===== src/rtl/hsv_core_alu_pipe.sv =====
// Parametrised integer ALU: stage-1 compute, freeze-on-stall delay stages, 2-entry output FIFO.
// Optional macro HSV_ALU_MINMAX_EN enables opcodes 10-13 (MIN/MAX/MINU/MAXU); otherwise they are illegal.
module hsv_core_alu_pipe #(
  parameter int XLEN   = 32,
  parameter int STAGES = 2,
  parameter int TAG_W  = 6
) (
  input  logic             clk_core,
  input  logic             rst_core_n,
  input  logic             flush_req,
  output logic             flush_ack,
  input  logic             valid_i,
  output logic             ready_o,
  input  logic [3:0]       in_op,
  input  logic [XLEN-1:0]  in_a,
  input  logic [XLEN-1:0]  in_b,
  input  logic [TAG_W-1:0] in_tag,
  output logic             valid_o,
  input  logic             ready_i,
  output logic [XLEN-1:0]  out_result,
  output logic [TAG_W-1:0] out_tag,
  output logic             out_illegal
);

  localparam int SHW = $clog2(XLEN);

  typedef enum logic [3:0] {
    OP_ADD  = 4'd0,  OP_SUB  = 4'd1,  OP_AND  = 4'd2,  OP_OR   = 4'd3,
    OP_XOR  = 4'd4,  OP_SLL  = 4'd5,  OP_SRL  = 4'd6,  OP_SRA  = 4'd7,
    OP_SLT  = 4'd8,  OP_SLTU = 4'd9,  OP_MIN  = 4'd10, OP_MAX  = 4'd11,
    OP_MINU = 4'd12, OP_MAXU = 4'd13
  } op_e;

  typedef struct packed {
    logic [XLEN-1:0]  res;
    logic [TAG_W-1:0] tag;
    logic             ill;
  } entry_t;

  logic [STAGES-1:0] s_valid_q;
  entry_t            stage_q [STAGES];
  entry_t            buf_q   [2];
  logic [1:0]        count_q, count_d;
  logic              wr_ptr_q, wr_ptr_d;
  logic              rd_ptr_q, rd_ptr_d;
  logic              flush_ack_q;

  logic              stall, accept, push, pop;
  logic              lt_s, lt_u;
  logic [SHW-1:0]    sh;
  entry_t            alu_c;

  assign stall   = (count_q == 2'd2);
  assign ready_o = ~stall & ~flush_req;
  assign accept  = valid_i & ready_o;
  assign push    = s_valid_q[STAGES-1] & ~stall;
  assign valid_o = (count_q != 2'd0);
  assign pop     = valid_o & ready_i;

  assign lt_s = $signed(in_a) < $signed(in_b);
  assign lt_u = in_a < in_b;
  assign sh   = in_b[SHW-1:0];

  // NOTE: every output of an always_comb gets a default first, so no path can infer a latch.
  always_comb begin
    alu_c.res = '0;
    alu_c.tag = in_tag;
    alu_c.ill = 1'b0;
    case (in_op)
      OP_ADD:  alu_c.res = in_a + in_b;
      OP_SUB:  alu_c.res = in_a - in_b;
      OP_AND:  alu_c.res = in_a & in_b;
      OP_OR:   alu_c.res = in_a | in_b;
      OP_XOR:  alu_c.res = in_a ^ in_b;
      OP_SLL:  alu_c.res = in_a << sh;
      OP_SRL:  alu_c.res = in_a >> sh;
      OP_SRA:  alu_c.res = $unsigned($signed(in_a) >>> sh);
      OP_SLT:  alu_c.res = {{(XLEN-1){1'b0}}, lt_s};
      OP_SLTU: alu_c.res = {{(XLEN-1){1'b0}}, lt_u};
`ifdef HSV_ALU_MINMAX_EN
      OP_MIN:  alu_c.res = lt_s ? in_a : in_b;
      OP_MAX:  alu_c.res = lt_s ? in_b : in_a;
      OP_MINU: alu_c.res = lt_u ? in_a : in_b;
      OP_MAXU: alu_c.res = lt_u ? in_b : in_a;
`endif
      default: alu_c.ill = 1'b1;
    endcase
  end

  always_comb begin
    count_d  = count_q;
    wr_ptr_d = wr_ptr_q;
    rd_ptr_d = rd_ptr_q;
    if (flush_req) begin
      count_d  = 2'd0;
      wr_ptr_d = 1'b0;
      rd_ptr_d = 1'b0;
    end else begin
      if (push) wr_ptr_d = ~wr_ptr_q;
      if (pop)  rd_ptr_d = ~rd_ptr_q;
      if (push && !pop)      count_d = count_q + 2'd1;
      else if (pop && !push) count_d = count_q - 2'd1;
    end
  end

  // NOTE: sequential state uses non-blocking assignments so every register samples pre-edge values.
  always_ff @(posedge clk_core or negedge rst_core_n) begin
    if (!rst_core_n) begin
      s_valid_q   <= '0;
      count_q     <= 2'd0;
      wr_ptr_q    <= 1'b0;
      rd_ptr_q    <= 1'b0;
      flush_ack_q <= 1'b1;
    end else begin
      flush_ack_q <= flush_req;
      count_q     <= count_d;
      wr_ptr_q    <= wr_ptr_d;
      rd_ptr_q    <= rd_ptr_d;
      if (flush_req) begin
        s_valid_q <= '0;
      end else if (!stall) begin
        s_valid_q[0] <= accept;
        for (int i = 1; i < STAGES; i++) s_valid_q[i] <= s_valid_q[i-1];
      end
    end
  end

  // NOTE: payload registers and FIFO storage are not reset; the valid bits and count alone qualify them.
  always_ff @(posedge clk_core) begin
    if (!stall) begin
      stage_q[0] <= alu_c;
      for (int i = 1; i < STAGES; i++) stage_q[i] <= stage_q[i-1];
    end
    if (push) buf_q[wr_ptr_q] <= stage_q[STAGES-1];
  end

  assign out_result  = buf_q[rd_ptr_q].res;
  assign out_tag     = buf_q[rd_ptr_q].tag;
  assign out_illegal = buf_q[rd_ptr_q].ill;
  assign flush_ack   = flush_ack_q;

endmodule


===== config.mk =====
export PLATFORM = ihp-sg13g2
export DESIGN_NAME = hsv_core_alu_pipe
export DESIGN_NICKNAME = d
export VERILOG_FILES = /design/src/rtl/hsv_core_alu_pipe.sv
export SDC_FILE = /design/constraint.sdc
export NUM_CORES = 1
export LEC_CHECK = 0
export BUFFER_PORTS_ARGS = -buffer_cell sg13g2_buf_2
export CAP_MARGIN = 20
export CORE_MARGIN = 24
export CORE_UTILIZATION = 25
export CTS_CLUSTER_DIAMETER = 200
export CTS_CLUSTER_SIZE = 6
export DETAILED_ROUTE_END_ITERATION = 8
export GPL_TIMING_DRIVEN = 0
export SLEW_MARGIN = 30
export SYNTH_ARGS = -nofsm -noshare
export SYNTH_HDL_FRONTEND = slang
export SYNTH_SLANG_ARGS = --single-unit

===== constraint.sdc =====
create_clock -name clk_core -period 4.4 [get_ports clk_core]
set_clock_uncertainty 0.2 [all_clocks]
set_input_delay 1.1 -clock clk_core [delete_from_list [all_inputs] [get_ports clk_core]]
set_output_delay 1.1 -clock clk_core [all_outputs]
set_load 0.03 [all_outputs]

==> reports/metrics.cfg, run 1 <==
[grt]
grt_overflow_total=0
grt_max_degree=17
grt_antenna_before_repair=1
track_usage_pct=7.252
grt_pass1_vias=14809
grt_pass1_wl_um=114300

[floorplan]
start_util_pct=25.43
num_io_pins=121
die_w_um=374.4
tap_cells=0
die_h_um=374.4
fp.dieArea_mm2=0.1401
core_area_mm2=0.1047
fp-row-count=85

[timing]
finalCriticalPeriod_ns=4.036
slew_headroom_pct=82.55
rsz0062_at_grt=no
tightest_slew_ns=0.4377
hold_viol=0
setup_viol_count_final=0
finalSetupTns_ns=0
drv_fanout=1
min_period_over_period_pct=91.74
max_freq_ghz=0.2477
finalMaxSlewViolations=0
fin_ws_ns=0.3637

[detailed_routing]
vias=15080
drt-vias-per-instance=6.643
wl_metal3_um=35080
wl_um=79960
highest_layer=Metal5
wl_per_cell_um=35.23
drtIter0Drc=1255
ant_nets=0
post-route-drc-count=0
drtPass1Iterations=5
metal4_length_um=6888
drt-metal2-wl_um=37530

[critical_path]
cp.required_ns=4.36
slowest_delay_ns=0.31
ff2ff_setup_slack_ns=2.28
critPathKind=primary input to flip-flop
crit_fanout=8
crit_arrival_ns=4.00
path_cells=buf_4, buf_4, buf_1, inv_1, buf_16, buf_1, nor2_2, nor4_2, nand3b_1, and3_2, buf_8, o21ai_1, nand3_1, nand3_1, a21o_2, buf_8, a221oi_1, nor4_2, xnor2_1, a221oi_1, o21ai_1
cp_slowest_cell=nor4_2
end_kind=flip-flop
start_kind=primary input

[clock_network]
path_clk_slew_ns=0.02
cts_tree=done
clk_path_buf_depth=3
clockRootBuffer=buf_16
ctsHtreeMaxLevel=5
clk_latency_ns=0.29
clock_sinks=163
post-cts-setup-buffers=0
cts_hold_buffers=0
cts_resized=0
numCtsBuffers=49

[layout]
regArea_mm2=0.007985
multi_input_area_mm2=0.01596
num-nets-final=2347
final_layout_size_suffix_gt1_share_pct=8.770
fill_cells=7046
syn_to_final_growth_pct=18.32
fin_util_pct=30.09

[placed_design]
place_congestion=0.5898
io_buffers=63
dp_worst_setup_slack_ns=0.1243
dp_hpwl_um=67200

[logic_synthesis]
seq_area_frac_synth_pct=29.99
synth_area_mm2=0.02663
yosysTopAreaCell=dfrbpq_1
synth_top_area_share_pct=29.99
synth.top_cells.by_area=dfrbpq_1 30%, mux2_1 18%, o21ai_1 5.6%, nor2_1 5.5%, a21oi_1 5.4%
synth-main-ff-cell=dfrbpq_1
synth_seq_cells=163
synthDistinctLibCells=44
postSynthCellCount=1870
syn_area_per_cell_um2=14.24
ys_warn_count=1

[run_status]
status=complete, but fails checks
violations=fanout limit

[hold_path]
hold_class=flip-flop to flip-flop

[flow_run]
cap_violations=0

[pwr]
p_per_area_mw_per_mm2=176.0
leakagePower_nw=4750
ir_drop_v=0.002170
power_mw=5.544

Yosys cell counts (20+ instances only):
cell type	count
buf_1	153
nand2_1	138
xor2_1	23
a21o_1	31
dfrbpq_1	163
o21ai_1	164
or2_1	20
a21oi_1	158
xnor2_1	26
nor3_1	50
nand3_1	41
nor2b_1	60
inv_1	55
nand2b_1	35
mux2_1	265
and2_1	42
nor2_1	201
a22oi_1	33
a221oi_1	65
path summary, 6_finish.rpt:
| kind | from | endpoint | cells after the start |
|---|---|---|---|
| setup reg to reg | count_q[0]$_DFFE_PN0P_ | buf_q[0][28]$_DFFE_PP_ | 11 |
| setup / recovery | in_b[3] | stage_q[0][37]$_SDFFCE_PN0N_ | 21 |
| max in group asynchronous | rst_core_n | s_valid_q[0]$_DFFE_PN0P_ | 1 |
| hold / removal | stage_q[0][19]$_SDFFCE_PN0N_ | stage_q[0][19]$_SDFFCE_PN0N_ | 2 |
| min in group asynchronous | rst_core_n | wr_ptr_q$_DFFE_PN0P_ | 1 |
| hold reg to reg | stage_q[0][19]$_SDFFCE_PN0N_ | stage_q[0][19]$_SDFFCE_PN0N_ | 2 |
cells in the final DEF, fill, tap and decap left out, types with 18 or more instances in the layout:
| cell type | count |
|---|---|
| a21o_1 | 31 |
| a21oi_1 | 158 |
| a221oi_1 | 65 |
| a22oi_1 | 33 |
| and2_1 | 42 |
| buf_1 | 282 |
| buf_16 | 57 |
| buf_2 | 80 |
| buf_4 | 18 |
| buf_8 | 19 |
| dfrbpq_1 | 163 |
| inv_1 | 58 |
| mux2_1 | 265 |
| nand2_1 | 138 |
| nand2b_1 | 35 |
| nand3_1 | 41 |
| nor2_1 | 201 |
| nor2b_1 | 60 |
| nor3_1 | 50 |
| o21ai_1 | 164 |
| or2_1 | 20 |
| tiehi | 156 |
| xnor2_1 | 26 |
| xor2_1 | 23 |
logic make-up (layout without fill, tap and decap cells):
group	after synthesis	in the layout	share of synthesized area [%]
mux	269	269	18.56
simple gates	661	661	21.27
other cells	1	157	0.02726
compound gates	453	453	17.45
flops	163	163	29.99
buf+inv	274	518	10.04
xor+xnor	49	49	2.671
state kept, by name (all words and copies together), names as in the netlist:
register,flops
s_valid_q,2
flush_ack,1
rd_ptr_q,1
count_q,2
wr_ptr_q,1
buf_q,78
stage_q,78
critical path: cells and delay by family:
kind	cells	cell delay, ns
buffers and inverters	8	0.97
AND/OR/NAND/NOR	7	1.17
AO/OA/AOI/OAI	5	0.61
XOR/XNOR	1	0.14
metrics by stage:
step	hold WS, ns	instance area [um^2]	std cells
2_1_floorplan	0.06225	27750	2025
3_3_place_gp	0.07312	28320	2088
3_5_place_dp	0.07592	29260	2217
4_1_cts	0.08148	31500	2269
5_1_grt	0.08742	31500	2269
6_report	0.07923	31510	2270
where the power goes:
part | total, mW | switching, mW | internal [mW]
Sequential | 2.31 | 0.0650 | 2.24
Combinational | 1.05 | 0.600 | 0.446
Clock | 2.19 | 0.571 | 1.61
metal layers:
| metal | track usage, % | vias to the layer above |
|---|---|---|
| Metal1 | - | 7298 |
| Metal2 | 17.32 | 6926 |
| Metal3 | 11.60 | 820 |
| Metal4 | 0.7204 | 36 |
| Metal5 | 0 | - |
layout make-up:
| class | instances | area share (%) |
|---|---|---|
| inverters | 59 | 1.065 |
| repair buffers | 192 | 4.786 |
| multi-input cells | 1432 | 50.67 |
| clock buffers | 49 | 7.055 |
| diodes | 1 | 0.01728 |
| flip-flops and latches | 163 | 25.35 |
| tie cells | 156 | 3.594 |
| plain buffers | 215 | 7.418 |
| clock inverters | 3 | 0.05183 |
(Power assumes the default switching activity.)
==> run 2, diff against run 1 <==
CORE_UTILIZATION = 40   (was 25)
==> reports/metrics.cfg, run 2 (synthesized netlist as in run 1, its figures left out) <==
[pwr]
p_per_area_mw_per_mm2=159.8  ; -9.2%
leakagePower_nw=2316  ; -51%
ir_drop_v=0.004344  ; +100%

[critical_path]
start_kind=primary input
slowest_delay_ns=0.32  ; about the same
crit_fanout=8  ; unchanged
endpoint=stage_q[0][37]$_SDFFCE_PN0N_
cp.required_ns=4.46  ; +0.10 ns
path_cells=buf_4, buf_4, buf_1, inv_1, buf_16, buf_1, nor2_2, nor4_2, nand3b_1, and3_2, buf_8, o21ai_1, nand3_1, nand3_1, a21o_2, buf_8, a221oi_1, nor4_2, xnor2_1, a221oi_1, o21ai_1
cp_slowest_cell=nor4_2
end_kind=flip-flop
crit_arrival_ns=3.96  ; -0.04 ns
ff2ff_setup_slack_ns=2.23  ; -0.05 ns
rr_worst_depth=11  ; unchanged
r2r_end=buf_q[0][36]$_DFFE_PP_
r2r_start=count_q[0]$_DFFE_PN0P_
critPathKind=primary input to flip-flop
cp.depth=21  ; unchanged
critical_path.startpoint=in_b[3]
worst-path-buf-inv=8  ; unchanged
cpLargestDelayFamily=simple AND/OR/NAND/NOR gates

[timing]
max_freq_ghz=0.2561  ; +3.4%
tightest_slew_ns=0.4202  ; -0.01746 ns
min_period_over_period_pct=88.73  ; -3.0 points
hold_viol=0  ; unchanged
finalSetupTns_ns=0  ; unchanged
rsz0062_at_grt=no
setup_viol_count_final=0  ; unchanged
drv_fanout=1  ; unchanged
slew_headroom_pct=83.24  ; +0.70 points
finalCriticalPeriod_ns=3.904  ; -0.1321 ns
finalMaxSlewViolations=0  ; unchanged

[clock_network]
cts_resized=0  ; unchanged
path_clk_slew_ns=0.03  ; about the same
numCtsBuffers=49  ; unchanged
cts_tree=done
post-cts-setup-buffers=0  ; unchanged
ctsHtreeMaxLevel=5  ; unchanged
cts_hold_buffers=0  ; unchanged
clock_sinks=163  ; unchanged
clockRootBuffer=buf_8
clk_path_buf_depth=3  ; unchanged
clk_latency_ns=0.38  ; +0.09 ns

[floorplan]
die_w_um=306.0  ; -18%
num_io_pins=121  ; unchanged
tap_cells=0  ; unchanged
fp.dieArea_mm2=0.09364  ; -33%
start_util_pct=40.79  ; +15 points
fp-row-count=67  ; -21%
core_area_mm2=0.06528  ; -38%
die_h_um=306.0  ; -18%

[placed_design]
dp_hpwl_um=64790  ; -3.6%
dpl_cell_area_mm2=0.02926  ; unchanged
place_congestion=0.5996  ; +1.7%
io_buffers=63  ; unchanged

[detailed_routing]
drtPass1Iterations=5  ; unchanged
drt-vias-per-instance=6.657  ; +0.20%
ant_nets=0  ; unchanged
wl_per_cell_um=33.95  ; -3.6%
drtIter0Drc=1312  ; +4.5%
vias=15104  ; +0.16%
post-route-drc-count=0  ; unchanged
wl_um=77040  ; -3.7%

[layout]
layout_common_cells=282 x buf_1, 265 x mux2_1, 201 x nor2_1
fill_cells=3987  ; -43%
top_regs=buf_q x78, stage_q x78
final_layout_size_suffix_gt1_share_pct=8.770  ; unchanged
syn_to_final_growth_pct=15.60
num-nets-final=2347  ; unchanged
diodes=0  ; -1
mostFrequentLayoutCell=buf_1
fin_area_mm2=0.03078  ; -2.3%

[grt]
metal3_usage_pct=17.11  ; +5.5 points
grt_max_degree=17  ; unchanged
grt_antenna_before_repair=0  ; -1
grtUsagemetal2_pct=24.55  ; +7.2 points
grt_overflow_total=0  ; unchanged
busiest_layer=Metal2
track_usage_pct=10.52  ; +3.3 points
grt_pass1_wl_um=112000  ; -2.0%
use_metal4_pct=1.247  ; +0.53 points
grt_pass1_vias=14879  ; +0.47%

[hold_path]
hold_depth=2  ; unchanged
hold_class=flip-flop to flip-flop

[flow_run]
cap_violations=0  ; unchanged

[run_status]
violations=fanout limit
status=complete, but fails checks

[run 2: cell count changes in the layout (fill, tap and decap cells not counted), sizes merged]
cell	delta
antennanp	-1
[run 2: worst min path at each step]
| stage | slack, ns | end | from |
|---|---|---|---|
| after detailed placement | 0.08 | stage_q[0][12]$_SDFFCE_PN0N_ | stage_q[0][12]$_SDFFCE_PN0N_ |
| after floorplan | 0.06 | stage_q[0][10]$_SDFFCE_PN0N_ | stage_q[0][10]$_SDFFCE_PN0N_ |
| after global routing | 0.1 | stage_q[0][10]$_SDFFCE_PN0N_ | stage_q[0][10]$_SDFFCE_PN0N_ |
| after CTS | 0.08 | stage_q[0][12]$_SDFFCE_PN0N_ | stage_q[0][12]$_SDFFCE_PN0N_ |
| after global placement | 0.07 | stage_q[0][17]$_SDFFCE_PN0N_ | stage_q[0][17]$_SDFFCE_PN0N_ |
| final | 0.08 | stage_q[0][19]$_SDFFCE_PN0N_ | stage_q[0][19]$_SDFFCE_PN0N_ |
[run 2: stage by stage]
stage	power (mW)	std cells	hold WS (ns)	setup slack (ns)	utilization [%]
detailed placement	3.340	2217	0.07674	0.1457	44.82
global placement	3.287	2088	0.07353	0.3973	43.39
CTS	4.913	2269	0.08360	0.5309	47.15
finish	4.917	2269	0.08276	0.4958	47.15
global route	5.100	2269	0.09726	0.2885	47.15
floorplan	3.024	2025	0.06225	0.9191	-
[run 2: layer usage]
layer   wire length, um  vias to the layer above
Metal1                -                     7310
Metal2            34880                     6882
Metal3            34410                      862
Metal4             7349                       50
Metal5              405                        -
[run 2: power by group]
group | switching [mW] | internal, mW
combinational | 0.590 | 0.446
clock | 0.491 | 1.08
sequential | 0.0674 | 2.24
[run 2: area by class of cell]
| class | count | area, um^2 | area share, % |
|---|---|---|---|
| Timing Repair Buffer | 192 | 1508 | 4.898 |
| Clock inverter | 3 | 16.33 | 0.05305 |
| Tie cell | 156 | 1132 | 3.678 |
| Multi-Input combinational cell | 1432 | 15960 | 51.86 |
| Inverter | 59 | 335.7 | 1.090 |
| Sequential cell | 163 | 7985 | 25.94 |
| Clock buffer | 49 | 1504 | 4.887 |
| Buffer | 215 | 2337 | 7.592 |
[run 2: worst reg2reg max path: stages (launching register included)]
cell	delay, ns
dfrbpq_1	0.16
buf_1	0.11
nand2b_1	0.09
buf_1	0.14
nand2_1	0.11
nor2_1	0.07
buf_1	0.10
buf_1	0.14
buf_1	0.26
buf_1	0.18
buf_1	0.26
mux2_1	0.22
==> run 3, diff against run 2 <==
--- a/config.mk
+++ b/config.mk
@@ -15,2 +15,3 @@
 export GPL_TIMING_DRIVEN = 0
+export PLACE_DENSITY_LB_ADDON = 0.05
 export SLEW_MARGIN = 30
==> constraint.sdc (replaced) <==
create_clock -name clk_core -period 4.4 [get_ports clk_core]
set_clock_uncertainty 0.2 [all_clocks]
set_input_delay 0.22 -clock clk_core [delete_from_list [all_inputs] [get_ports clk_core]]
set_output_delay 0.22 -clock clk_core [all_outputs]
set_load 0.03 [all_outputs]
==> reports/metrics.cfg, run 3 (synthesized netlist as in run 1, its figures left out) <==
[clock_network]
cts_resized=0  ; unchanged
clk_latency_ns=0.38  ; about the same
numCtsBuffers=49  ; unchanged
clockRootBuffer=buf_8
clock_sinks=163  ; unchanged
clk_path_buf_depth=3  ; unchanged
post-cts-setup-buffers=0  ; unchanged
ctsHtreeMaxLevel=5  ; unchanged
cts_tree=done
path_clk_slew_ns=0.02  ; about the same

[pwr]
pwr-share-comb_pct=21.3  ; +0.2 points
intPower_mw=3.776  ; +0.23%
leakagePower_nw=2288  ; -1.2%
netSwitchingFraction_pct=23.27  ; -0.073 points
seqPwrFrac_pct=46.9  ; about the same
ir_drop_v=0.006453  ; +49%
p_sw_mw=1.146  ; -0.18%
clkPwrFrac_pct=31.8  ; -0.2 points
p_per_area_mw_per_mm2=158.6  ; -0.71%

[floorplan]
core_area_mm2=0.06528  ; unchanged
die_w_um=306.0  ; unchanged
start_util_pct=40.79  ; unchanged
die_h_um=306.0  ; unchanged
fp.dieArea_mm2=0.09364  ; unchanged
num_io_pins=121  ; unchanged
fp-row-count=67  ; unchanged
tap_cells=0  ; unchanged

[critical_path]
critical_path.startpoint=in_b[3]
slowest_delay_ns=0.39  ; +0.07 ns
crit_arrival_ns=3.45  ; -0.51 ns
cp_slowest_cell=dlygate4sd3_1
critPathKind=primary input to flip-flop
start_kind=primary input
worst-path-buf-inv=10  ; +2
r2r_start=count_q[1]$_DFFE_PN0P_
cpLargestDelayFamily=buffers and inverters
path_cells=buf_4, buf_4, buf_1, inv_1, buf_16, buf_1, nor2_2, nor4_2, nand3b_1, and3_2, buf_8, o21ai_1, nand3_1, nand3_1, a21o_2, buf_8, a221oi_1, nor4_2, inv_1, a21oi_1, o21ai_1, dlygate4sd3_1
end_kind=flip-flop
cp.required_ns=4.46  ; about the same
crit_fanout=8  ; unchanged

[timing]
hold_viol=0  ; unchanged
min_period_over_period_pct=77.00  ; -12 points
finalMaxSlewViolations=0  ; unchanged
setup_viol_count_final=0  ; unchanged
fin_ws_ns=1.012  ; +0.5161 ns
max_freq_ghz=0.2951  ; +15%
slew_headroom_pct=81.21  ; -2.0 points
finalCriticalPeriod_ns=3.388  ; -0.5161 ns
tightest_slew_ns=0.4710  ; +0.05084 ns
drv_fanout=1  ; unchanged
finalSetupTns_ns=0  ; unchanged
rsz0062_at_grt=no

[grt]
grt_max_degree=17  ; unchanged
grt_overflow_total=0  ; unchanged
grt_pass1_vias=15066  ; +1.3%
track_usage_pct=11.23  ; +0.71 points
grt_pass1_wl_um=117400  ; +4.9%
grt_antenna_before_repair=0  ; unchanged

[layout]
mostFrequentLayoutCell=buf_1
diodes=0  ; unchanged
top_regs=buf_q x78, stage_q x78
fill_cells=4065  ; +2.0%
fin_util_pct=47.55  ; +0.40 points
layout_common_cells=282 x buf_1, 265 x mux2_1, 201 x nor2_1
num-nets-final=2363  ; +0.68%
final_layout_size_suffix_gt1_share_pct=8.709  ; -0.061 points
syn_to_final_growth_pct=16.58

[detailed_routing]
drt-vias-per-instance=6.658  ; about the same
drtPass1Iterations=5  ; unchanged
wl_per_cell_um=35.64  ; +5.0%
ant_nets=0  ; unchanged
wl_um=81450  ; +5.7%
drtIter0Drc=1329  ; +1.3%
post-route-drc-count=0  ; unchanged
vias=15214  ; +0.73%

[run_status]
status=complete, but fails checks
violations=fanout limit

[placed_design]
dp_hpwl_um=68970  ; +6.4%
place_congestion=0.5845  ; -2.5%
dp_worst_setup_slack_ns=0.9215  ; +0.7758 ns
io_buffers=63  ; unchanged

[flow_run]
cap_violations=0  ; unchanged

[hold_path]
hold_class=primary input to flip-flop
hp-start=in_b[28]

## run 3: cell types whose count changed in the layout (fill, tap and decap cells not counted), sizes merged
cell	change
dlygate4sd3	+16
## run 3: per-layer routing
layer	vias to the layer above	GRT usage (%)	share of wire [%]	wire length [um]
Metal4	24	0.6644	8.1	6636
Metal1	7340	-	-	-
Metal5	-	0.01464	0.25	204
Metal3	753	17.37	43	35120
Metal2	7097	28.00	48	39490
## run 3: final timing paths
path / slack (ns) / endpoint / cells past startpoint
setup reg to reg: 2.22 / stage_q[0][50]$_DFFE_PN_ / 8
max in group asynchronous: 3.71 / rd_ptr_q$_DFFE_PN0P_ / 2
min in group asynchronous: 0.27 / s_valid_q[0]$_DFFE_PN0P_ / 2
hold reg to reg: 0.08 / stage_q[0][17]$_SDFFCE_PN0N_ / 2
setup / recovery: 1.01 / stage_q[0][7]$_SDFFCE_PN0N_ / 22
hold / removal: 0.04 / stage_q[0][36]$_SDFFCE_PN0N_ / 5
## run 3: what timing repair did
| action | in CTS | in global routing |
|---|---|---|
| hold endpoints to repair | 22 | 0 |
| hold buffers | 16 | 0 |
| endpoints found under the setup margin | 0 | 0 |
## run 3: area by class of cell
type / instances / area [um^2] / share of cell area (%)
Tie cell: 156 / 1132 / 3.647
Clock inverter: 3 / 16.33 / 0.05260
Sequential cell: 163 / 7985 / 25.72
Inverter: 59 / 335.7 / 1.081
Multi-Input combinational cell: 1432 / 15960 / 51.42
Timing Repair Buffer: 208 / 1769 / 5.699
Clock buffer: 49 / 1504 / 4.845
Buffer: 215 / 2337 / 7.528
## run 3: tightest hold or removal path, stage by stage
cell and delay [ns]:
buf_8 0.06, inv_4 0.04, a21oi_1 0.10, nand3_1 0.08
nand4_1 0.06
## run 3: power by group through the flow
stage / sequential, mW / clock [mW] / combinational [mW]
finish: 2.31 / 1.57 / 1.05
global route: 2.32 / 1.66 / 1.14
CTS: 2.31 / 1.59 / 1.04
detailed placement: 2.33 / 0 / 1.03
global placement: 2.32 / 0 / 0.990
floorplan: 2.30 / 0 / 0.726
## run 3: stage by stage
stage | total power, mW | hold WS, ns | instance area, um^2 | cells
CTS | 4.936 | 0.02264 | 31040 | 2285
global route | 5.119 | 0.007088 | 31040 | 2285
detailed placement | 3.352 | 0.07762 | 29260 | 2217
floorplan | 3.024 | 0.06225 | 27750 | 2025
finish | 4.924 | 0.04206 | 31040 | 2285
global placement | 3.310 | 0.07469 | 28320 | 2088
